**config.mk**
```make
export PLATFORM = asap7
export DESIGN_NAME = font_fetch_ctrl
export DESIGN_NICKNAME = d
export VERILOG_FILES = /design/src/rtl/gfx_pkg.sv /design/src/rtl/glyph_fifo.sv /design/src/rtl/font_fetch_ctrl.sv
export SDC_FILE = /design/constraint.sdc
export NUM_CORES = 1
export LEC_CHECK = 0
export ABC_AREA = 1
export ABC_CLOCK_PERIOD_IN_PS = 390
export BUFFER_PORTS_ARGS = -buffer_cell BUFx2_ASAP7_75t_R
export CAP_MARGIN = 20
export CORE_AREA = 0.5 0.5 9.4 16.1
export CORNER = BC
export CTS_CLUSTER_SIZE = 28
export DETAILED_ROUTE_END_ITERATION = 12
export DIE_AREA = 0 0 9.9 16.6
export GPL_TIMING_DRIVEN = 1
export PLACE_DENSITY = 0.73
export SKIP_LAST_GASP = 1
export SLEW_MARGIN = 40
export SYNTH_ARGS = -nofsm -noshare
export SYNTH_HDL_FRONTEND = slang
export SYNTH_SLANG_ARGS = --single-unit
```
**constraint.sdc**
```tcl
# times in ps, capacitances in fF
create_clock -name clk -period 390 [get_ports clk]
set_input_delay 58.5 -clock clk [delete_from_list [all_inputs] [get_ports clk]]
set_output_delay 58.5 -clock clk [all_outputs]
set_load 1 [all_outputs]
```
**src/rtl/gfx_pkg.sv**
```systemverilog
// rtl/gfx_pkg.sv - shared glyph/font constants and fetch FSM state type
package gfx_pkg;
  localparam int GLYPH_W     = 8;
  localparam int FONT_ROWS   = 16;
  localparam int FONT_ADDR_W = 12;
  localparam int TXT_ADDR_W  = 11;

  typedef enum logic [1:0] {IDLE, FETCH, DRAIN} fetch_state_t;
endpackage

```
**src/rtl/glyph_fifo.sv**
```systemverilog
// rtl/glyph_fifo.sv - small first-word-fall-through buffer of glyph bytes with occupancy count
module glyph_fifo
  import gfx_pkg::*;
#(
  parameter int DEPTH = 2
)(
  input  logic               clk,
  input  logic               rst,
  input  logic               wr_en,
  input  logic [GLYPH_W-1:0] wr_data,
  input  logic               rd_en,
  output logic [GLYPH_W-1:0] rd_data,
  output logic [2:0]         count
);
  localparam int              PTR_W = (DEPTH > 2) ? 2 : 1;
  localparam logic [PTR_W-1:0] LAST = PTR_W'(DEPTH - 1);

  logic [GLYPH_W-1:0] mem [DEPTH];
  logic [PTR_W-1:0]   wr_ptr, rd_ptr;
  logic               do_wr, do_rd;

  assign do_rd   = rd_en && (count != 3'd0);
  assign do_wr   = wr_en && (count != 3'(DEPTH));
  assign rd_data = mem[rd_ptr];

  always_ff @(posedge clk) begin
    if (do_wr) mem[wr_ptr] <= wr_data;
  end

  always_ff @(posedge clk) begin
    if (rst) begin
      wr_ptr <= '0;
      rd_ptr <= '0;
      count  <= '0;
    end else begin
      if (do_wr) wr_ptr <= (wr_ptr == LAST) ? '0 : wr_ptr + PTR_W'(1);
      if (do_rd) rd_ptr <= (rd_ptr == LAST) ? '0 : rd_ptr + PTR_W'(1);
      count <= count + {2'b00, do_wr} - {2'b00, do_rd};
    end
  end
endmodule

```
**src/rtl/font_fetch_ctrl.sv**
```systemverilog
// rtl/font_fetch_ctrl.sv - fetches one text line of glyph rows and streams pixels MSB first
// Build option FONT_FETCH_CURSOR_EN inverts the glyph bytes of the cursor cell.
module font_fetch_ctrl
  import gfx_pkg::*;
#(
  parameter int COLS       = 80,
  parameter int FIFO_DEPTH = 2
)(
  input  logic                          clk,
  input  logic                          rst,
  input  logic                          line_start,
  input  logic [TXT_ADDR_W-1:0]         base_addr,
  input  logic [$clog2(FONT_ROWS)-1:0]  cell_row,
  output logic                          txt_rd,
  output logic [TXT_ADDR_W-1:0]         txt_addr,
  input  logic [GLYPH_W-1:0]            txt_data,
  output logic                          rom_enable,
  output logic                          rom_next,
  output logic [FONT_ADDR_W-1:0]        rom_next_addr,
  input  logic [GLYPH_W-1:0]            rom_data,
  output logic                          pix_out,
  output logic                          pix_valid,
  input  logic                          pix_ready,
  output logic                          busy,
  output logic                          line_done,
  input  logic [6:0]                    cursor_col,
  input  logic                          cursor_on
);
  localparam int         ROW_W    = $clog2(FONT_ROWS);
  localparam logic [6:0] LAST_COL = 7'(COLS - 1);

  fetch_state_t          state, state_nxt;
  logic [TXT_ADDR_W-1:0] base_q;
  logic [ROW_W-1:0]      row_q;
  logic [6:0]            col;
  logic                  rd_d1, rd_d2, rd_d3;
  logic [1:0]            in_flight;
  logic [2:0]            fifo_count;
  logic [GLYPH_W-1:0]    fifo_dout, wr_byte, sh_data;
  logic [3:0]            sh_cnt;
  logic                  hs, load, last_hs, credit_ok, line_done_q;

  // rd_d1..rd_d3 track each text read until its ROM byte lands in the FIFO
  assign in_flight = 2'(rd_d1) + 2'(rd_d2) + 2'(rd_d3);
  assign credit_ok = (4'(fifo_count) + 4'(in_flight)) < 4'(FIFO_DEPTH);

  assign pix_valid = (sh_cnt != 4'd0);
  assign pix_out   = pix_valid && sh_data[GLYPH_W-1];
  assign hs        = pix_valid && pix_ready;
  assign load      = (fifo_count != 3'd0) && ((sh_cnt == 4'd0) || (sh_cnt == 4'd1 && hs));
  assign last_hs   = hs && (sh_cnt == 4'd1) && (fifo_count == 3'd0) && (in_flight == 2'd0);

  assign busy          = (state != IDLE);
  assign rom_next      = busy;
  assign rom_enable    = rd_d1;
  assign rom_next_addr = rd_d1 ? {txt_data, row_q} : '0;
  assign txt_addr      = txt_rd ? base_q + TXT_ADDR_W'(col) : '0;
  assign line_done     = line_done_q;

  always_comb begin
    state_nxt = state;
    txt_rd    = 1'b0;
    case (state)
      IDLE:  if (line_start) state_nxt = FETCH;
      FETCH: begin
        txt_rd = credit_ok;
        if (credit_ok && col == LAST_COL) state_nxt = DRAIN;
      end
      DRAIN: if (last_hs) state_nxt = IDLE;
      default: state_nxt = IDLE;
    endcase
  end

  always_ff @(posedge clk) begin
    if (rst) begin
      state       <= IDLE;
      base_q      <= '0;
      row_q       <= '0;
      col         <= '0;
      rd_d1       <= 1'b0;
      rd_d2       <= 1'b0;
      rd_d3       <= 1'b0;
      line_done_q <= 1'b0;
    end else begin
      state       <= state_nxt;
      rd_d1       <= txt_rd;
      rd_d2       <= rd_d1;
      rd_d3       <= rd_d2;
      line_done_q <= (state == DRAIN) && last_hs;
      if (state == IDLE && line_start) begin
        base_q <= base_addr;
        row_q  <= cell_row;
        col    <= '0;
      end else if (txt_rd) begin
        col <= col + 7'd1;
      end
    end
  end

  // Reload on the 8th handshake keeps the stream gapless across glyph bytes
  always_ff @(posedge clk) begin
    if (rst) begin
      sh_data <= '0;
      sh_cnt  <= '0;
    end else if (load) begin
      sh_data <= fifo_dout;
      sh_cnt  <= 4'(GLYPH_W);
    end else if (hs) begin
      sh_data <= {sh_data[GLYPH_W-2:0], 1'b0};
      sh_cnt  <= sh_cnt - 4'd1;
    end
  end

`ifdef FONT_FETCH_CURSOR_EN
  logic [6:0] cur_col_q, col_d1, col_d2, col_d3;
  logic       cur_on_q;

  always_ff @(posedge clk) begin
    if (rst) begin
      cur_col_q <= '0;
      cur_on_q  <= 1'b0;
      col_d1    <= '0;
      col_d2    <= '0;
      col_d3    <= '0;
    end else begin
      col_d1 <= col;
      col_d2 <= col_d1;
      col_d3 <= col_d2;
      if (state == IDLE && line_start) begin
        cur_col_q <= cursor_col;
        cur_on_q  <= cursor_on;
      end
    end
  end

  assign wr_byte = (cur_on_q && col_d3 == cur_col_q) ? ~rom_data : rom_data;
`else
  logic unused_cursor;
  assign unused_cursor = ^{cursor_col, cursor_on};
  assign wr_byte       = rom_data;
`endif

  glyph_fifo #(.DEPTH(FIFO_DEPTH)) u_fifo (
    .clk     (clk),
    .rst     (rst),
    .wr_en   (rd_d3),
    .wr_data (wr_byte),
    .rd_en   (load),
    .rd_data (fifo_dout),
    .count   (fifo_count)
  );
endmodule

```
**asap7_excerpts/config.mk**
```make
# Excerpt of asap7/config.mk
# The design's config.mk overrides what is set with ?=.
export DONT_USE_CELLS          = *x1p*_ASAP7* *xp*_ASAP7*
export DONT_USE_CELLS          += SDF* ICG*
export IO_PLACER_H             ?= M4
export IO_PLACER_V             ?= M5
export PLACE_DENSITY ?= 0.60
export MIN_ROUTING_LAYER       ?= M2
export MIN_CLK_ROUTING_LAYER   ?= M4
export MAX_ROUTING_LAYER       ?= M7
```
**asap7_excerpts/tech.lef**
```lef
# Excerpt of asap7/lef/asap7_tech_1x_201209.lef
LAYER M2
  TYPE ROUTING ;
  DIRECTION HORIZONTAL ;
  WIDTH 0.018 ;
  PITCH 0.045 0.036 ;
END M2
LAYER M3
  TYPE ROUTING ;
  DIRECTION VERTICAL ;
  PITCH 0.036 ;
  WIDTH 0.018 ;
END M3
LAYER M4
  TYPE ROUTING ;
  DIRECTION HORIZONTAL ;
  PITCH 0.048 ;
  WIDTH 0.024 ;
END M4
LAYER M5
  TYPE ROUTING ;
  DIRECTION VERTICAL ;
  PITCH 0.048 ;
  WIDTH 0.024 ;
END M5
LAYER M6
  TYPE ROUTING ;
  DIRECTION HORIZONTAL ;
  PITCH 0.064 ;
  WIDTH 0.032 ;
END M6
LAYER M7
  TYPE ROUTING ;
  DIRECTION VERTICAL ;
  PITCH 0.064 ;
  WIDTH 0.032 ;
  TYPE ROUTING ;
  DIRECTION VERTICAL ;
END M7
# Excerpt of asap7/lef/asap7sc7p5t_28_R_1x_220121a.lef
SITE asap7sc7p5t
  CLASS CORE ;
  SIZE 0.054 BY 0.270 ;
END asap7sc7p5t
```
**asap7_excerpts/setRC.tcl**
```tcl
# Excerpt of asap7/setRC.tcl
# Resistance in kohm and capacitance in fF, per um of wire. Final timing uses extracted values instead.
set_layer_rc -layer M2 -resistance 4.62311E-02 -capacitance 1.84542E-01
set_layer_rc -layer M3 -resistance 3.63251E-02 -capacitance 1.53955E-01
set_layer_rc -layer M4 -resistance 2.03083E-02 -capacitance 1.89434E-01
set_layer_rc -layer M5 -resistance 1.93005E-02 -capacitance 1.71593E-01
set_layer_rc -layer M6 -resistance 1.18619E-02 -capacitance 1.76146E-01
set_layer_rc -layer M7 -resistance 1.25311E-02 -capacitance 1.47030E-01
set_wire_rc -signal -resistance 3.23151E-02 -capacitance 1.73323E-01
set_wire_rc -clock -resistance 5.13971E-02 -capacitance 1.44549E-01
```
**asap7_excerpts/cells.lib**
```liberty
/* Parts of the Liberty data used for synthesis and timing (excerpt, values as in the source).
   Cells: for some kinds of gate, the type with the most total area after synthesis of run 1. It
   also covers part of the worst setup path after layout of run 1. Delay tables are given for some
   arcs of that path, cut to the rows and columns near its slews and loads. Where several tables fit
   an arc's edges, the slowest sets its delay; tables that set no delay on this path are left out.
   Units and nominal conditions, the same in each file, are given once. Everything else is left out.
   */
/* asap7/lib/NLDM/asap7sc7p5t_AO_RVT_FF_nldm_211120.lib.gz */
library (asap7sc7p5t_AO_RVT_FF_nldm_211120) {
  delay_model : table_lookup;
  capacitive_load_unit (1,ff);
  leakage_power_unit : "1pW";
  time_unit : "1ps";
  voltage_unit : "1V";
  nom_temperature : 0;
  nom_voltage : 0.77;
  operating_conditions (PVT_0P77V_0C) {
    process : 1;
    temperature : 0;
    voltage : 0.77;
  }
  lu_table_template (delay_template_7x7_x1) {
    variable_1 : input_net_transition;
    variable_2 : total_output_net_capacitance;
  }
  cell (AO21x1_ASAP7_75t_R) {
    area : 0.08748;
    pin (Y) {
      direction : output;
      function : "(A1 * A2) + (B)";
      timing () {
        related_pin : "B";
        timing_sense : positive_unate;
        timing_type : combinational;
        when : "(!A1 * A2)";
        cell_rise (delay_template_7x7_x1) {
          index_1 ("20, 40, 80");
          index_2 ("0.72, 1.44, 2.88");
          values ( \
            "13.9533, 16.1035, 20.0729", \
            "16.7949, 18.9545, 22.9151", \
            "20.3276, 22.5761, 26.5879" \
          );
        }
      }
    }
    pin (A1) {
      direction : input;
      capacitance : 0.620008;
    }
    pin (A2) {
      direction : input;
      capacitance : 0.634173;
    }
    pin (B) {
      direction : input;
      capacitance : 0.634463;
    }
  }
  cell (AOI21x1_ASAP7_75t_R) {
    area : 0.11664;
    leakage_power () {
      value : 80.7926;
    }
    pin (Y) {
      direction : output;
      function : "(!A1 * !B) + (!A2 * !B)";
    }
    pin (A1) {
      direction : input;
      capacitance : 1.23979;
    }
    pin (A2) {
      direction : input;
      capacitance : 1.08977;
    }
    pin (B) {
      direction : input;
      capacitance : 1.24162;
    }
  }
}
/* asap7/lib/NLDM/asap7sc7p5t_INVBUF_RVT_FF_nldm_220122.lib.gz */
library (asap7sc7p5t_INVBUF_RVT_FF_nldm_211120) {
  lu_table_template (delay_template_7x7_x1) {
    variable_1 : input_net_transition;
    variable_2 : total_output_net_capacitance;
  }
  cell (INVx1_ASAP7_75t_R) {
    area : 0.04374;
    pin (Y) {
      direction : output;
      function : "!A";
      timing () {
        related_pin : "A";
        timing_sense : negative_unate;
        timing_type : combinational;
        cell_fall (delay_template_7x7_x1) {
          index_1 ("10, 20");
          index_2 ("0.72, 1.44");
          values ( \
            "5.91043, 7.93671", \
            "7.4414, 10.1602" \
          );
        }
      }
    }
    pin (A) {
      direction : input;
      capacitance : 0.683716;
    }
  }
}
/* asap7/lib/NLDM/asap7sc7p5t_OA_RVT_FF_nldm_211120.lib.gz */
library (asap7sc7p5t_OA_RVT_FF_nldm_211120) {
  cell (OA21x2_ASAP7_75t_R) {
    area : 0.10206;
    leakage_power () {
      value : 118.393;
    }
    pin (Y) {
      direction : output;
      function : "(A1 * B) + (A2 * B)";
    }
    pin (A1) {
      direction : input;
      capacitance : 0.618357;
    }
    pin (A2) {
      direction : input;
      capacitance : 0.64849;
    }
    pin (B) {
      direction : input;
      capacitance : 0.636321;
    }
  }
}
/* asap7/lib/NLDM/asap7sc7p5t_SIMPLE_RVT_FF_nldm_211120.lib.gz */
library (asap7sc7p5t_SIMPLE_RVT_FF_nldm_250407) {
  lu_table_template (delay_template_7x7) {
    variable_1 : input_net_transition;
    variable_2 : total_output_net_capacitance;
  }
  cell (AND2x4_ASAP7_75t_R) {
    area : 0.1458;
    pin (Y) {
      direction : output;
      function : "(A * B)";
      timing () {
        related_pin : "B";
        timing_sense : positive_unate;
        timing_type : combinational;
        cell_fall (delay_template_7x7) {
          index_1 ("20, 40, 80");
          index_2 ("2.88, 5.76");
          values ( \
            "18.1853, 20.4022", \
            "22.8465, 25.1844", \
            "29.4255, 31.9446" \
          );
        }
      }
    }
    pin (A) {
      direction : input;
      capacitance : 1.12829;
    }
    pin (B) {
      direction : input;
      capacitance : 1.0873;
    }
  }
  cell (NAND3x1_ASAP7_75t_R) {
    area : 0.16038;
    pin (Y) {
      direction : output;
      function : "(!A) + (!B) + (!C)";
      timing () {
        related_pin : "C";
        timing_sense : negative_unate;
        timing_type : combinational;
        cell_rise (delay_template_7x7) {
          index_1 ("5, 10");
          index_2 ("2.88, 5.76, 11.52");
          values ( \
            "16.903, 24.6576, 39.9629", \
            "18.5541, 26.3416, 41.675" \
          );
        }
      }
    }
    pin (A) {
      direction : input;
      capacitance : 1.42068;
    }
    pin (B) {
      direction : input;
      capacitance : 1.38196;
    }
    pin (C) {
      direction : input;
      capacitance : 1.33341;
    }
  }
  cell (NOR2x1_ASAP7_75t_R) {
    area : 0.08748;
    pin (Y) {
      direction : output;
      function : "(!A * !B)";
      timing () {
        related_pin : "B";
        timing_sense : negative_unate;
        timing_type : combinational;
        cell_fall (delay_template_7x7) {
          index_1 ("10, 20");
          index_2 ("0.72, 1.44, 2.88");
          values ( \
            "7.09374, 9.07232, 12.5792", \
            "8.81029, 11.4265, 15.6103" \
          );
        }
      }
    }
    pin (A) {
      direction : input;
      capacitance : 1.08944;
    }
    pin (B) {
      direction : input;
      capacitance : 1.10419;
    }
  }
}
/* asap7/lib/NLDM/asap7sc7p5t_SEQ_RVT_FF_nldm_220123.lib */
library (asap7sc7p5t_SEQ_RVT_FF_nldm_220123) {
  lu_table_template (delay_template_7x7) {
    variable_1 : input_net_transition;
    variable_2 : total_output_net_capacitance;
  }
  cell (DFFHQNx1_ASAP7_75t_R) {
    area : 0.2916;
    leakage_power () {
      value : 150.698;
    }
    pin (QN) {
      direction : output;
      function : "IQN";
      timing () {
        related_pin : "CLK";
        timing_sense : non_unate;
        timing_type : rising_edge;
        cell_fall (delay_template_7x7) {
          index_1 ("10, 20, 40");
          index_2 ("5.76, 11.52");
          values ( \
            "51.954, 66.7169", \
            "54.6668, 69.46", \
            "58.5865, 73.3693" \
          );
        }
      }
    }
    pin (CLK) {
      direction : input;
      capacitance : 0.52201;
    }
    pin (D) {
      direction : input;
      capacitance : 0.62135;
    }
    ff (IQN,IQNN) {
      clocked_on : "CLK";
      next_state : "!D";
    }
  }
}
```
== Use of the excerpt's cells after synthesis of run 1 ==
{| class="wikitable"
|+ Cells by type
! library cell !! count !! total area (sq um)
|-
| DFFHQNx1 || 62 || 18.079
|-
| AOI21x1 || 44 || 5.132
|-
| OA21x2 || 44 || 4.491
|-
| NOR2x1 || 43 || 3.762
|-
| AO21x1 || 36 || 3.149
|-
| INVx1 || 47 || 2.056
|-
| NAND3x1 || 3 || 0.481
|-
| AND2x4 || 2 || 0.292
|-
| other types (29) || 147 || 15.542
|-
| all cells || 428 || 52.984
|}

== Cell delays on the worst setup path of the routed design of run 1 ==
With extracted wires. A load is pins plus wire; the timer also models wire resistance, so a delay can differ from the table's value at that load.

* Kind: reg-to-output
* Clock arrival at the launching flip-flop: 45.8 ps

{| class="wikitable"
|+ Arcs
! library cell !! pins !! edges !! wire delay to the input (ps) !! input slew (ps) !! fanout !! load (fF) !! cell delay (ps)
|-
| DFFHQNx1 || CLK to QN || rise to fall || 0.0 || 16.7 || 8 || 9.36 || 62.5
|-
| AND2x4 || B to Y || fall to fall || 1.0 || 58.4 || 3 || 2.47 || 25.5
|-
| NOR2x1 || B to Y || fall to rise || 0.2 || 8.3 || 1 || 0.71 || 6.8
|-
| INVx1 || A to Y || rise to fall || 0.0 || 11.0 || 1 || 1.30 || 7.7
|-
| NAND3x1 || C to Y || fall to rise || 0.0 || 9.3 || 2 || 2.98 || 18.5
|-
| NOR2x2 || B to Y || rise to fall || 0.2 || 27.3 || 18 || 19.78 || 32.8
|-
| INVx4 || A to Y || fall to rise || 4.0 || 60.2 || 9 || 11.40 || 24.0
|-
| AO21x1 || B to Y || rise to rise || 1.7 || 32.6 || 1 || 1.21 || 17.2
|-
| NOR2x1 || B to Y || rise to fall || 0.1 || 11.1 || 1 || 0.65 || 7.1
|-
| BUFx2 || A to Y || fall to fall || 0.0 || 10.3 || 1 || 1.10 || 14.6
|}

* Arrival time: 269.9 ps
* Required time: 331.5 ps
* Setup slack: 61.6 ps

==> results of run 1 <==
## cell type report
cell class                      instances  area share [%]
Clock buffer                           12            2.80
Timing Repair Buffer                   66            7.95
Inverter                               51            3.90
Clock inverter                          4           0.982
Tap cell                              114            5.46
Sequential cell                        62            29.7
Multi-Input combinational cell        290            49.2
## worst paths after layout
path / end / slack (ps)
setup / recovery: txt_addr[7] / 62
hold / removal: sh_cnt[3]$_SDFFE_PP0P_ / 26
setup reg to reg: u_fifo.count[2]$_SDFF_PP0_ / 146
hold reg to reg: sh_data[3]$_SDFFE_PP0P_ / 45
## layout by cell type (no fill, tap or decap), types with 2 or more instances in the layout
cell                  count
NAND2x1_ASAP7_75t_R      42
NAND3x1_ASAP7_75t_R       3
BUFx2_ASAP7_75t_R        64
INVx5_ASAP7_75t_R         3
AND4x1_ASAP7_75t_R        4
OAI21x1_ASAP7_75t_R       7
OA21x2_ASAP7_75t_R       44
OR3x1_ASAP7_75t_R         2
AND2x2_ASAP7_75t_R       18
NOR2x1_ASAP7_75t_R       43
XOR2x2_ASAP7_75t_R       12
AND3x1_ASAP7_75t_R       15
AOI21x1_ASAP7_75t_R      44
XNOR2x2_ASAP7_75t_R       5
AO21x1_ASAP7_75t_R       36
FAx1_ASAP7_75t_R          2
INVx1_ASAP7_75t_R        47
BUFx3_ASAP7_75t_R         2
INVx3_ASAP7_75t_R         2
BUFx4_ASAP7_75t_R         9
AND2x4_ASAP7_75t_R        2
DFFHQNx1_ASAP7_75t_R     62
## cells in the mapped netlist
cell type,count,area [um2]
DFFHQNx1_ASAP7_75t_R,62,18.1
INVx1_ASAP7_75t_R,47,2.06
AOI21x1_ASAP7_75t_R,44,5.13
OA21x2_ASAP7_75t_R,44,4.49
NOR2x1_ASAP7_75t_R,43,3.76
NAND2x1_ASAP7_75t_R,42,3.67
AO21x1_ASAP7_75t_R,36,3.15
AND2x2_ASAP7_75t_R,18,1.57
AND3x1_ASAP7_75t_R,15,1.31
BUFx2_ASAP7_75t_R,15,1.09
XOR2x2_ASAP7_75t_R,12,1.92
OAI21x1_ASAP7_75t_R,7,0.816
BUFx6f_ASAP7_75t_R,6,0.875
XNOR2x2_ASAP7_75t_R,5,0.802
AND4x1_ASAP7_75t_R,4,0.408
NAND3x1_ASAP7_75t_R,3,0.481
AND2x4_ASAP7_75t_R,2,0.292
BUFx4f_ASAP7_75t_R,2,0.233
FAx1_ASAP7_75t_R,2,0.408
OR3x1_ASAP7_75t_R,2,0.175
AND3x4_ASAP7_75t_R,1,0.204
AND5x1_ASAP7_75t_R,1,0.117
AO32x1_ASAP7_75t_R,1,0.117
AOI211x1_ASAP7_75t_R,1,0.175
BUFx12f_ASAP7_75t_R,1,0.262
BUFx3_ASAP7_75t_R,1,0.0875
INVx2_ASAP7_75t_R,1,0.0583
INVx3_ASAP7_75t_R,1,0.0729
INVx4_ASAP7_75t_R,1,0.0875
INVx5_ASAP7_75t_R,1,0.102
NAND2x2_ASAP7_75t_R,1,0.146
NOR2x2_ASAP7_75t_R,1,0.146
NOR3x1_ASAP7_75t_R,1,0.160
OAI22x1_ASAP7_75t_R,1,0.146
OR2x2_ASAP7_75t_R,1,0.0875
OR4x1_ASAP7_75t_R,1,0.102
XOR2x1_ASAP7_75t_R,1,0.175
## power by group
part	switching (W)	leakage [nW]	internal, W
Sequential	0.0000485	10.0	0.000328
Combinational	0.000223	24.6	0.000186
Clock	0.0000996	1.76	0.000120
Total	0.000371	36.4	0.000633
## sequential cells by signal (all words and copies together), names as in the netlist, named ones only
name,count
base_q,11
u_fifo.count,3
row_q,4
col,7
rom_enable,1
rd_d3,1
u_fifo.mem,16
sh_cnt,4
state,2
line_done,1
sh_data,8
rd_d2,1
u_fifo.wr_ptr,1
u_fifo.rd_ptr,1
## cells by family after synthesis
family,count (synthesis),share of synthesized area [%]
simple gates,136,23.9
compound gates,134,26.5
buf+inv,76,9.30
flops,62,34.1
xor+xnor,18,5.48
fa+ha+maj,2,0.771
## per-stage QoR
| stage | power [W] | instances | utilization (%) |
|---|---|---|---|
| finish | 0.00100 | 599 | 44.7 |
| global route | 0.00104 | 599 | 44.7 |
| detailed placement | 0.000797 | 583 | 43.0 |
| global placement | 0.000791 | 583 | 43.0 |
| floorplan | 0.000761 | 428 | - |
| CTS | 0.00101 | 599 | 44.7 |
## routing by layer
metal / GRT usage [%] / share of wire (%) / vias to the layer above
M7: 0 / 0 / -
M6: 0 / 0 / 0
M5: 3.40 / 6.2 / 0
M4: 1.73 / 4.3 / 65
M3: 16.0 / 57 / 126
M2: 11.4 / 32 / 1820
M1: - / - / 1482
## worst max-delay path, delay by kind of cell, from the launching register on
family          cells  cell delay, ps
simple gates        5              91
buf+inv             3              46
compound gates      1              17
flops               1              62
==> results.yml, run 1 <==
route:
  vias_per_cell: 5.83
  first_pass_iters: 2
  dr.first_iter.drc_count: 53
  m4_length_um: 37
  wire_per_inst_um: 1.43
  post-route-drc-count: 0
  wl_m3_um: 493
  final_antenna_net_count: 0
  route.layer.m2.wl_um: 275
  dr_total_vias: 3493
  wl_um: 859
synthesis:
  synth.net_count: 473
  post_synth.cell_area_avg_um2: 0.124
  netlist_area_um2: 53.0
  ys_seq_elements: 62
  synth-seq-area-share_pct: 34.1
  post_synth_inst_count: 428
  yosysUniqueCellTypes: 37
  yosys_warnings: 1
timing:
  slew_viol_final: 0
  worst_hold_slack_ps: 25.8
  worstMarginPinSlew_ps: 157
  finalWorstSetupSlack_ps: 61.6
  worst_clock_skew_ps: 2.77
  count_of_endpoints_failing_setup_in_the_final_report: 0
  tns_ps: 0
  layout_min_cycle_time_ps: 328
  achievable-frequency_mhz: 3040
  timing_hold_violations_final: 0
  finalCritPeriodShare_pct: 84.2
  grt_setup_unrepaired: "false"
  slew_headroom_pct: 51.0
floorplanning:
  core.rowCount: 57
  core_area_um2: 136
  die_outline_area_um2: 164
  chipHeight_um: 16.6
  dieWidth_um: 9.90
  top_level_i_o_count: 73
  initial_core_utilization_pct: 38.9
critical_path:
  crit_path_start: "rom_enable$_SDFF_PP0_"
  critical_path_cell_sequence: "AND2x4 > NOR2x1 > INVx1 > NAND3x1 > NOR2x2 > INVx4 > AO21x1 > NOR2x1 > BUFx2"
  crit_path_top_delay_cell: "DFFHQNx1_ASAP7_75t_R"
  reg2reg_from: "sh_cnt[0]$_SDFFE_PP0P_"
  crit_path_end_kind: "output port"
  path_max_fanout: 18
  worstRegToRegCells: 9
  timing.critical_path.arrival_ps: 270
  worst_setup_path_start_kind: "flip-flop"
  cp_common_cell: "NOR2x1_ASAP7_75t_R"
  slowest_delay_ps: 62
  critPathRequiredTime_ps: 332
  worst-setup-path-type: "flip-flop to output port"
placed_design:
  place_worst_setup_slack_ps: 111
  io_buffer_count: 64
  gp_congestion: 0.521
  standard_cell_area_after_detailed_placement_um2: 58.6
  detailed_place_hpwl_um: 700
clock_tree:
  tritoncts.num_buffers: 9
  tritoncts: "built"
  post_cts_hold_buffer_count: 0
  clock_sinks: 62
  clock_path_buffers: 2
  clk_transition_reported_paths_ps: 17
  post_cts.repair.setup_buffers: 0
  htree_levels: 3
  cts.repair.resized: 0
  clkLatencyLatePin_ps: 46
  clockRootBuffer: "BUFx4_ASAP7_75t_R"
cells_and_area:
  syn_to_final_growth_pct: 14.9
  drive_gt1_share_pct: 35.3
  antenna_cells_inserted: 0
  multi_input_area_um2: 30.0
  design_area_um2: 60.9
  ff_latch_area_um2: 18.1
  final_net_count: 525
  layout.filler_cells: 691
power_and_ir_drop:
  max-vdd-ir-drop_uv: 3980
  power.density_cell_area_nw_per_um2: 16500
  power.leakage_nw: 36.4
min_path:
  hold-path-cell-count: 2
  timing.hold.worst.class: "primary input to flip-flop"
  timing.hold.worst.start: "rst"
job:
  drv.max_cap_violation_count: 0
global_routing:
  grt_start_max_net_pins: 27
  first_global_vias: 3523
  aggregate_global_routing_overflow: 0
  global_route_wire_length_before_repair_um: 1450
  groute.usage.overall_pct: 6.78
outcome:
  status: "complete, no violations"
(Power assumes the default switching activity.)
==> run 2: changes to the inputs <==
--- a/config.mk
+++ b/config.mk
@@ -6,7 +6,7 @@
 export NUM_CORES = 1
 export LEC_CHECK = 0
 export ABC_AREA = 1
-export ABC_CLOCK_PERIOD_IN_PS = 390
+export ABC_CLOCK_PERIOD_IN_PS = 280
 export BUFFER_PORTS_ARGS = -buffer_cell BUFx2_ASAP7_75t_R
 export CAP_MARGIN = 20
 export CORE_AREA = 0.5 0.5 9.4 16.1
@@ -15,7 +15,7 @@
 export DETAILED_ROUTE_END_ITERATION = 12
 export DIE_AREA = 0 0 9.9 16.6
 export GPL_TIMING_DRIVEN = 1
-export PLACE_DENSITY = 0.73
+export PLACE_DENSITY = 0.75
 export SKIP_LAST_GASP = 1
 export SLEW_MARGIN = 40
 export SYNTH_ARGS = -nofsm -noshare
==> constraint.sdc (replaced) <==
# times in ps, capacitances in fF
create_clock -name clk -period 280 [get_ports clk]
set_input_delay 42 -clock clk [delete_from_list [all_inputs] [get_ports clk]]
set_output_delay 42 -clock clk [all_outputs]
set_load 1 [all_outputs]
==> run 2 against run 1 <==
Against the previous run:
- sequential share of layout area shrank 0.28 points
- sequential power grew 39%
- register-to-register slack lost 100 ps
- non-clock buffer count grew 11
- total power grew 44%
- clock skew grew 0.22 ps
- critical path type unchanged
- die area is the same
- clock power grew 48%
- global-route usage grew 0.22 points
- via count grew 2.8%
- critical path depth shrank 1
- combinational power grew 45%
==> results.yml, run 2 (same netlist as run 1, synthesis figures left out) <==
cells_and_area:
  largest_register_ffs: 16
  layout.filler_cells: 709
  registers.top_by_ff_count: "u_fifo.mem"
  drive_gt1_share_pct: 38.5
  final_net_count: 536
  final_core_utilization_pct: 45.4
  largest_registers: "u_fifo.mem x16, base_q x11, sh_data x8"
  final_common_cell: "BUFx2_ASAP7_75t_R"
  syn_to_final_growth_pct: 16.9
  ff_latch_area_um2: 18.2
  antenna_cells_inserted: 0
  layout.cells.most_common_list: "BUFx2_ASAP7_75t_R (65), DFFHQNx1_ASAP7_75t_R (53), INVx1_ASAP7_75t_R (47)"
  multi_input_area_um2: 30.0
route:
  vias_per_cell: 5.89
  m4_length_um: 38
  wl_um: 903
  first_pass_iters: 2
  final_antenna_net_count: 0
  wire_per_inst_um: 1.48
  dr_total_vias: 3592
  wl_m3_um: 524
  dr.first_iter.drc_count: 58
  post-route-drc-count: 0
  route.layer.m2.wl_um: 290
critical_path:
  reg2reg_from: "sh_cnt[0]$_SDFFE_PP0P_"
  worstRegToRegCells: 10
  reg2reg_setup_slack_ps: 42
  worst-setup-path-type: "flip-flop to output port"
  critPathRequiredTime_ps: 238
  path_max_fanout: 6
  crit_path_end_kind: "output port"
  worstReg2RegEnd: "u_fifo.count[2]$_SDFF_PP0_"
  worst_setup_path_start_kind: "flip-flop"
  timing.critical_path.arrival_ps: 234
timing:
  layout_min_cycle_time_ps: 276
  slew_headroom_pct: 67.6
  grt_setup_unrepaired: "true"
  slew_viol_final: 0
  count_of_endpoints_failing_setup_in_the_final_report: 0
  achievable-frequency_mhz: 3630
  worst_clock_skew_ps: 2.99
  worstMarginPinSlew_ps: 104
  finalCritPeriodShare_pct: 98.4
  timing_hold_violations_final: 0
  worst_hold_slack_ps: 9.07
  finalWorstSetupSlack_ps: 4.46
floorplanning:
  core.rowCount: 57
  initial_core_utilization_pct: 38.9
  chipHeight_um: 16.6
  top_level_i_o_count: 73
  dieWidth_um: 9.90
  core_area_um2: 136
  die_outline_area_um2: 164
global_routing:
  global_route_wire_length_before_repair_um: 1500
  first_global_vias: 3573
  groute.usage.overall_pct: 7.00
  grt_start_max_net_pins: 27
  aggregate_global_routing_overflow: 0
placed_design:
  place_worst_setup_slack_ps: 27.0
  detailed_place_hpwl_um: 730
  gp_congestion: 0.534
  io_buffer_count: 64
clock_tree:
  post_cts_hold_buffer_count: 0
  tritoncts: "built"
  clock_path_buffers: 2
  clkLatencyLatePin_ps: 46
  clk_transition_reported_paths_ps: 17
  htree_levels: 3
  clockRootBuffer: "BUFx4_ASAP7_75t_R"
  tritoncts.num_buffers: 9
  clock_sinks: 62
min_path:
  hold-path-endpoint: "row_q[1]$_SDFFE_PP0P_"
  timing.hold.worst.class: "primary input to flip-flop"
  timing.hold.worst.start: "cell_row[1]"
  hold-path-cell-count: 2
power_and_ir_drop:
  power.density_cell_area_nw_per_um2: 23300
  max-vdd-ir-drop_uv: 6540
  p_int_w: 0.000935
  sequentialPowerShare_pct: 36.3
  netSwitchingFraction_pct: 35.2
  power_switching_w: 0.000508
  pwr-share-clk_pct: 22.6
  power.leakage_nw: 38.1
  p_comb_share_pct: 41.1
outcome:
  status: "complete, no violations"
job:
  drv.max_cap_violation_count: 0
==> run 2: cell count changes in the layout (fill, tap and decap cells not counted), moves of 2 or more <==
cell / change
INVx5_ASAP7_75t_R: -2
BUFx4f_ASAP7_75t_R: +2
DFFHQNx2_ASAP7_75t_R: +9
DFFHQNx1_ASAP7_75t_R: -9
BUFx3_ASAP7_75t_R: +11
==> run 2: worst max path at each step <==
stage | from | to | slack [ps] | depth (start not counted)
6_report | col[4]$_SDFFE_PP0P_ | txt_addr[9] | 4 | 8
5_1_grt | col[4]$_SDFFE_PP0P_ | txt_addr[9] | -0.4 | 8
4_1_cts | base_q[4]$_SDFFE_PP0P_ | txt_addr[9] | 0.1 | 8
3_5_place_dp | pix_ready | u_fifo.count[2]$_SDFF_PP0_ | 27 | 11
3_3_place_gp | pix_ready | u_fifo.count[2]$_SDFF_PP0_ | 30 | 11
2_1_floorplan | pix_ready | u_fifo.count[2]$_SDFF_PP0_ | 42 | 10
==> run 2: power groups by stage <==
stage	Clock (W)	Sequential (W)	Combinational (W)
floorplan	0	0.000515	0.000544
global placement	0	0.000535	0.000582
detailed placement	0	0.000536	0.000591
CTS	0.000330	0.000524	0.000596
global route	0.000341	0.000529	0.000622
finish	0.000326	0.000524	0.000593
==> run 2: area by class of cell <==
class / instances / share of cell area, %
Multi-Input combinational cell: 290 / 48.4
Sequential cell: 62 / 29.4
Timing Repair Buffer: 77 / 9.37
Tap cell: 114 / 5.37
Inverter: 51 / 3.84
Clock buffer: 16 / 3.63
==> run 2: timing repair <==
| item | 4_1_cts | 5_1_grt |
|---|---|---|
| pin swaps | 1 | 0 |
| resized for setup | 3 | 6 |
| setup buffers | 2 | 4 |
| setup endpoints to repair | 3 | 3 |
==> run 2: worst max-delay path, cell delays in order, from the launching register on <==
cell and delay, ps:
DFFHQNx2_ASAP7_75t_R 54, XOR2x2_ASAP7_75t_R 31, NAND2x1_ASAP7_75t_R 17, NOR2x1_ASAP7_75t_R 10, NAND2x1_ASAP7_75t_R 10, AOI21x1_ASAP7_75t_R 14, XOR2x2_ASAP7_75t_R 28, NOR2x1_ASAP7_75t_R 6
BUFx2_ASAP7_75t_R 15
==> run 2: stage by stage <==
| step | instances | TNS, ps | total power (W) | cell area [um2] |
|---|---|---|---|---|
| global route | 610 | -0.410 | 0.00149 | 61.9 |
| global placement | 588 | 0 | 0.00112 | 59.0 |
| floorplan | 428 | 0 | 0.00106 | 53.0 |
| detailed placement | 588 | 0 | 0.00113 | 59.0 |
| CTS | 606 | 0 | 0.00145 | 61.5 |
| finish | 610 | 0 | 0.00144 | 61.9 |
==> run 2: metal layers <==
layer,track usage [%],vias to the layer above,part of all wire [%]
M7,0,-,0
M6,0,0,0
M5,3.64,0,5.5
M4,1.54,55,4.2
M3,16.6,125,58
M2,11.8,1908,32
M1,-,1504,-
==> run 3: changes to the inputs <==
--- a/config.mk
+++ b/config.mk
@@ -5,17 +5,16 @@
 export SDC_FILE = /design/constraint.sdc
 export NUM_CORES = 1
 export LEC_CHECK = 0
-export ABC_AREA = 1
 export ABC_CLOCK_PERIOD_IN_PS = 280
 export BUFFER_PORTS_ARGS = -buffer_cell BUFx2_ASAP7_75t_R
 export CAP_MARGIN = 20
-export CORE_AREA = 0.5 0.5 9.4 16.1
+export CORE_AREA = 0.5 0.5 8.9 15.3
 export CORNER = BC
 export CTS_CLUSTER_SIZE = 28
 export DETAILED_ROUTE_END_ITERATION = 12
-export DIE_AREA = 0 0 9.9 16.6
+export DIE_AREA = 0 0 9.4 15.8
 export GPL_TIMING_DRIVEN = 1
-export PLACE_DENSITY = 0.75
+export PLACE_DENSITY = 0.76
 export SKIP_LAST_GASP = 1
 export SLEW_MARGIN = 40
 export SYNTH_ARGS = -nofsm -noshare
==> run 3 against run 2 <==
Against the previous run:
- the run now ends with setup timing unresolved
- setup slack got worse by 9.4 ps
- fmax fell by 3.3%
- largest power group unchanged
- core utilization rose by 2.5 points
- hold slack got worse by 0.073 ps
- clock power fell by 9.5%
- highest routed layer unchanged
- sequential share of layout area rose by 1.8 points
- cell count fell by 9.0%
==> results.yml, run 3 <==
synthesis:
  synth_top_area_share_pct: 37.9
  synth_comb_area_leader: "simple AND/OR/NAND/NOR gates"
  synth_top_cells_by_area: "DFFHQNx1_ASAP7_75t_R (38%), NAND2x1_ASAP7_75t_R (8.8%), OA211x2_ASAP7_75t_R (6.6%)"
  synthAdderAreaFrac_pct: 1.95
  synth_simple_gate_area_share_pct: 27.6
  synth-main-ff-cell: "DFFHQNx1_ASAP7_75t_R"
  ys_async_sr_fraction_pct: 0
  post_synth_inst_count: 366
  yosys.cell_count.top_type: "DFFHQNx1_ASAP7_75t_R"
  synth-compound-area-share_pct: 21.1
  synth_xor_area_share_pct: 5.43
  synth-seq-area-share_pct: 37.9
  netlist_area_um2: 47.8
  yosys_warnings: 1
  ys_seq_elements: 62
  yosysUniqueCellTypes: 33
  synth.net_count: 411
  post_synth.cell_area_avg_um2: 0.131
  yosysTopAreaCell: "DFFHQNx1_ASAP7_75t_R"
  list_of_most_frequent_post_synthesis_cells: "DFFHQNx1_ASAP7_75t_R (62), NAND2x1_ASAP7_75t_R (48), AND2x2_ASAP7_75t_R (31)"
timing:
  worstMarginPinSlew_ps: 109
  grt_setup_unrepaired: "true"
  achievable-frequency_mhz: 3510
  finalWorstSetupSlack_ps: -4.96
  layout_min_cycle_time_ps: 285
  finalCritPeriodShare_pct: 102
  worst_clock_skew_ps: 2.63
  worst_hold_slack_ps: 9.00
  slew_viol_final: 0
  count_of_endpoints_failing_setup_in_the_final_report: 3
  slew_headroom_pct: 65.9
  timing_hold_violations_final: 0
clock_tree:
  htree_levels: 3
  clock_path_buffers: 2
  tritoncts.num_buffers: 9
  clkLatencyLatePin_ps: 46
  clk_transition_reported_paths_ps: 16
  tritoncts: "built"
  clockRootBuffer: "BUFx4_ASAP7_75t_R"
  clock_sinks: 62
  post_cts_hold_buffer_count: 0
global_routing:
  global_route_wire_length_before_repair_um: 1370
  grt_start_max_net_pins: 32
  aggregate_global_routing_overflow: 0
  first_global_vias: 3274
  groute.usage.overall_pct: 7.20
min_path:
  timing.hold.worst.class: "primary input to flip-flop"
floorplanning:
  core.rowCount: 54
  dieWidth_um: 9.40
  core_area_um2: 121
  chipHeight_um: 15.8
  initial_core_utilization_pct: 39.4
  die_outline_area_um2: 149
  top_level_i_o_count: 73
route:
  vias_per_cell: 6.14
  first_pass_iters: 4
  wl_um: 843
  dr_total_vias: 3410
  final_antenna_net_count: 0
  dr.first_iter.drc_count: 54
  post-route-drc-count: 0
  wire_per_inst_um: 1.52
placed_design:
  io_buffer_count: 64
  standard_cell_area_after_detailed_placement_um2: 54.4
  gp_congestion: 0.558
  detailed_place_hpwl_um: 623
cells_and_area:
  layout.cells.most_common_list: "BUFx2_ASAP7_75t_R (63), DFFHQNx1_ASAP7_75t_R (57), NAND2x1_ASAP7_75t_R (48)"
  registers.top_by_ff_count: "u_fifo.mem"
  final_net_count: 487
  drive_gt1_share_pct: 51.9
  design_area_um2: 58.1
  final_common_cell: "BUFx2_ASAP7_75t_R"
  largest_register_ffs: 16
  antenna_cells_inserted: 0
  syn_to_final_growth_pct: 21.7
  largest_registers: "u_fifo.mem x16, base_q x11, sh_data x8"
critical_path:
  crit_path_end_kind: "output port"
  critPathRequiredTime_ps: 238
  worst-setup-path-type: "flip-flop to output port"
  worst_setup_path_start_kind: "flip-flop"
  timing.critical_path.arrival_ps: 243
  path_max_fanout: 4
power_and_ir_drop:
  power.leakage_nw: 38.7
  power.density_cell_area_nw_per_um2: 24100
  power.total_w: 0.00140
  max-vdd-ir-drop_uv: 6470
outcome:
  violations: "setup timing"
  status: "finished with violations"
job:
  drv.max_cap_violation_count: 0
[run 3: changes by cell type in the layout (fill, tap and decap cells not counted), sizes merged, moves of 6 or more]
cell,change
OAI21,+6
NAND2,+6
OA211,+27
OA21,-22
BUF,+12
AO21,-22
AOI21,-38
OR3,+6
INV,-29
AND2,+11
NOR2,-28
OR2,+13
[run 3: metrics by stage]
stage | setup TNS [ps] | std cells | util, % | setup slack [ps]
finish | -9.25 | 555 | 47.9 | -4.96
global route | -25.3 | 555 | 47.9 | -10.9
CTS | -12.6 | 546 | 47.2 | -8.50
detailed placement | 0 | 521 | 44.8 | 28.6
global placement | 0 | 521 | 44.8 | 29.1
floorplan | 0 | 366 | - | 25.9
[run 3: where the power goes]
| part | leakage (nW) | internal, W | switching [W] |
|---|---|---|---|
| clock | 1.64 | 0.000171 | 0.000123 |
| sequential | 10.2 | 0.000461 | 0.0000647 |
| combinational | 26.9 | 0.000325 | 0.000256 |
[run 3: critical path, stage by stage, from the launching register on]
cell	delay, ps
DFFHQNx2_ASAP7_75t_R	49
NOR2x1_ASAP7_75t_R	14
FAx1_ASAP7_75t_R	21
MAJx2_ASAP7_75t_R	24
AO21x1_ASAP7_75t_R	17
OA211x2_ASAP7_75t_R	28
OR3x1_ASAP7_75t_R	22
AOI21x1_ASAP7_75t_R	8
BUFx3_ASAP7_75t_R	13
[run 3: area by class of cell]
class                   instances  area, um2
well taps                     108       3.15
clock buffers                  15       1.92
multi-input cells             258       26.8
clock inverters                 1     0.0729
flip-flops and latches         62       18.2
inverters                      21      0.962
fillers                       637       63.1
repair buffers                 90       7.09
[run 3: logic make-up after synthesis]
logic type      count (synthesis)
compound gates                 89
fa+ha+maj                       6
flops                          62
buf+inv                        46
simple gates                  147
xor+xnor                       16
[run 3: final timing paths]
check / startpoint / end / slack, ps / cells past startpoint
max reg2reg: u_fifo.count[0]$_SDFF_PP0_ / u_fifo.count[2]$_SDFF_PP0_ / 48 / 8
min reg2reg: rd_d2$_SDFF_PP0_ / rd_d3$_SDFF_PP0_ / 43 / 1
min: rst / sh_cnt[3]$_SDFFE_PP0P_ / 9 / 2
max: col[0]$_SDFFE_PP0P_ / txt_addr[6] / -5 / 8
[run 3: per-layer routing]
metal  up-vias  wire length, um  track usage (%)
M1        1386                -                -
M2        1798              275             12.6
M3         161              476             16.5
M4          65               43             2.14
M5           0               46             3.42
M6           0                0                0
M7           -                0                0
[run 3: repair_timing]
item / CTS / global route
resized for setup: 6 / 2
setup buffers: 9 / 9
endpoints found under the setup margin: 7 / 5
pin swaps: 4 / 7
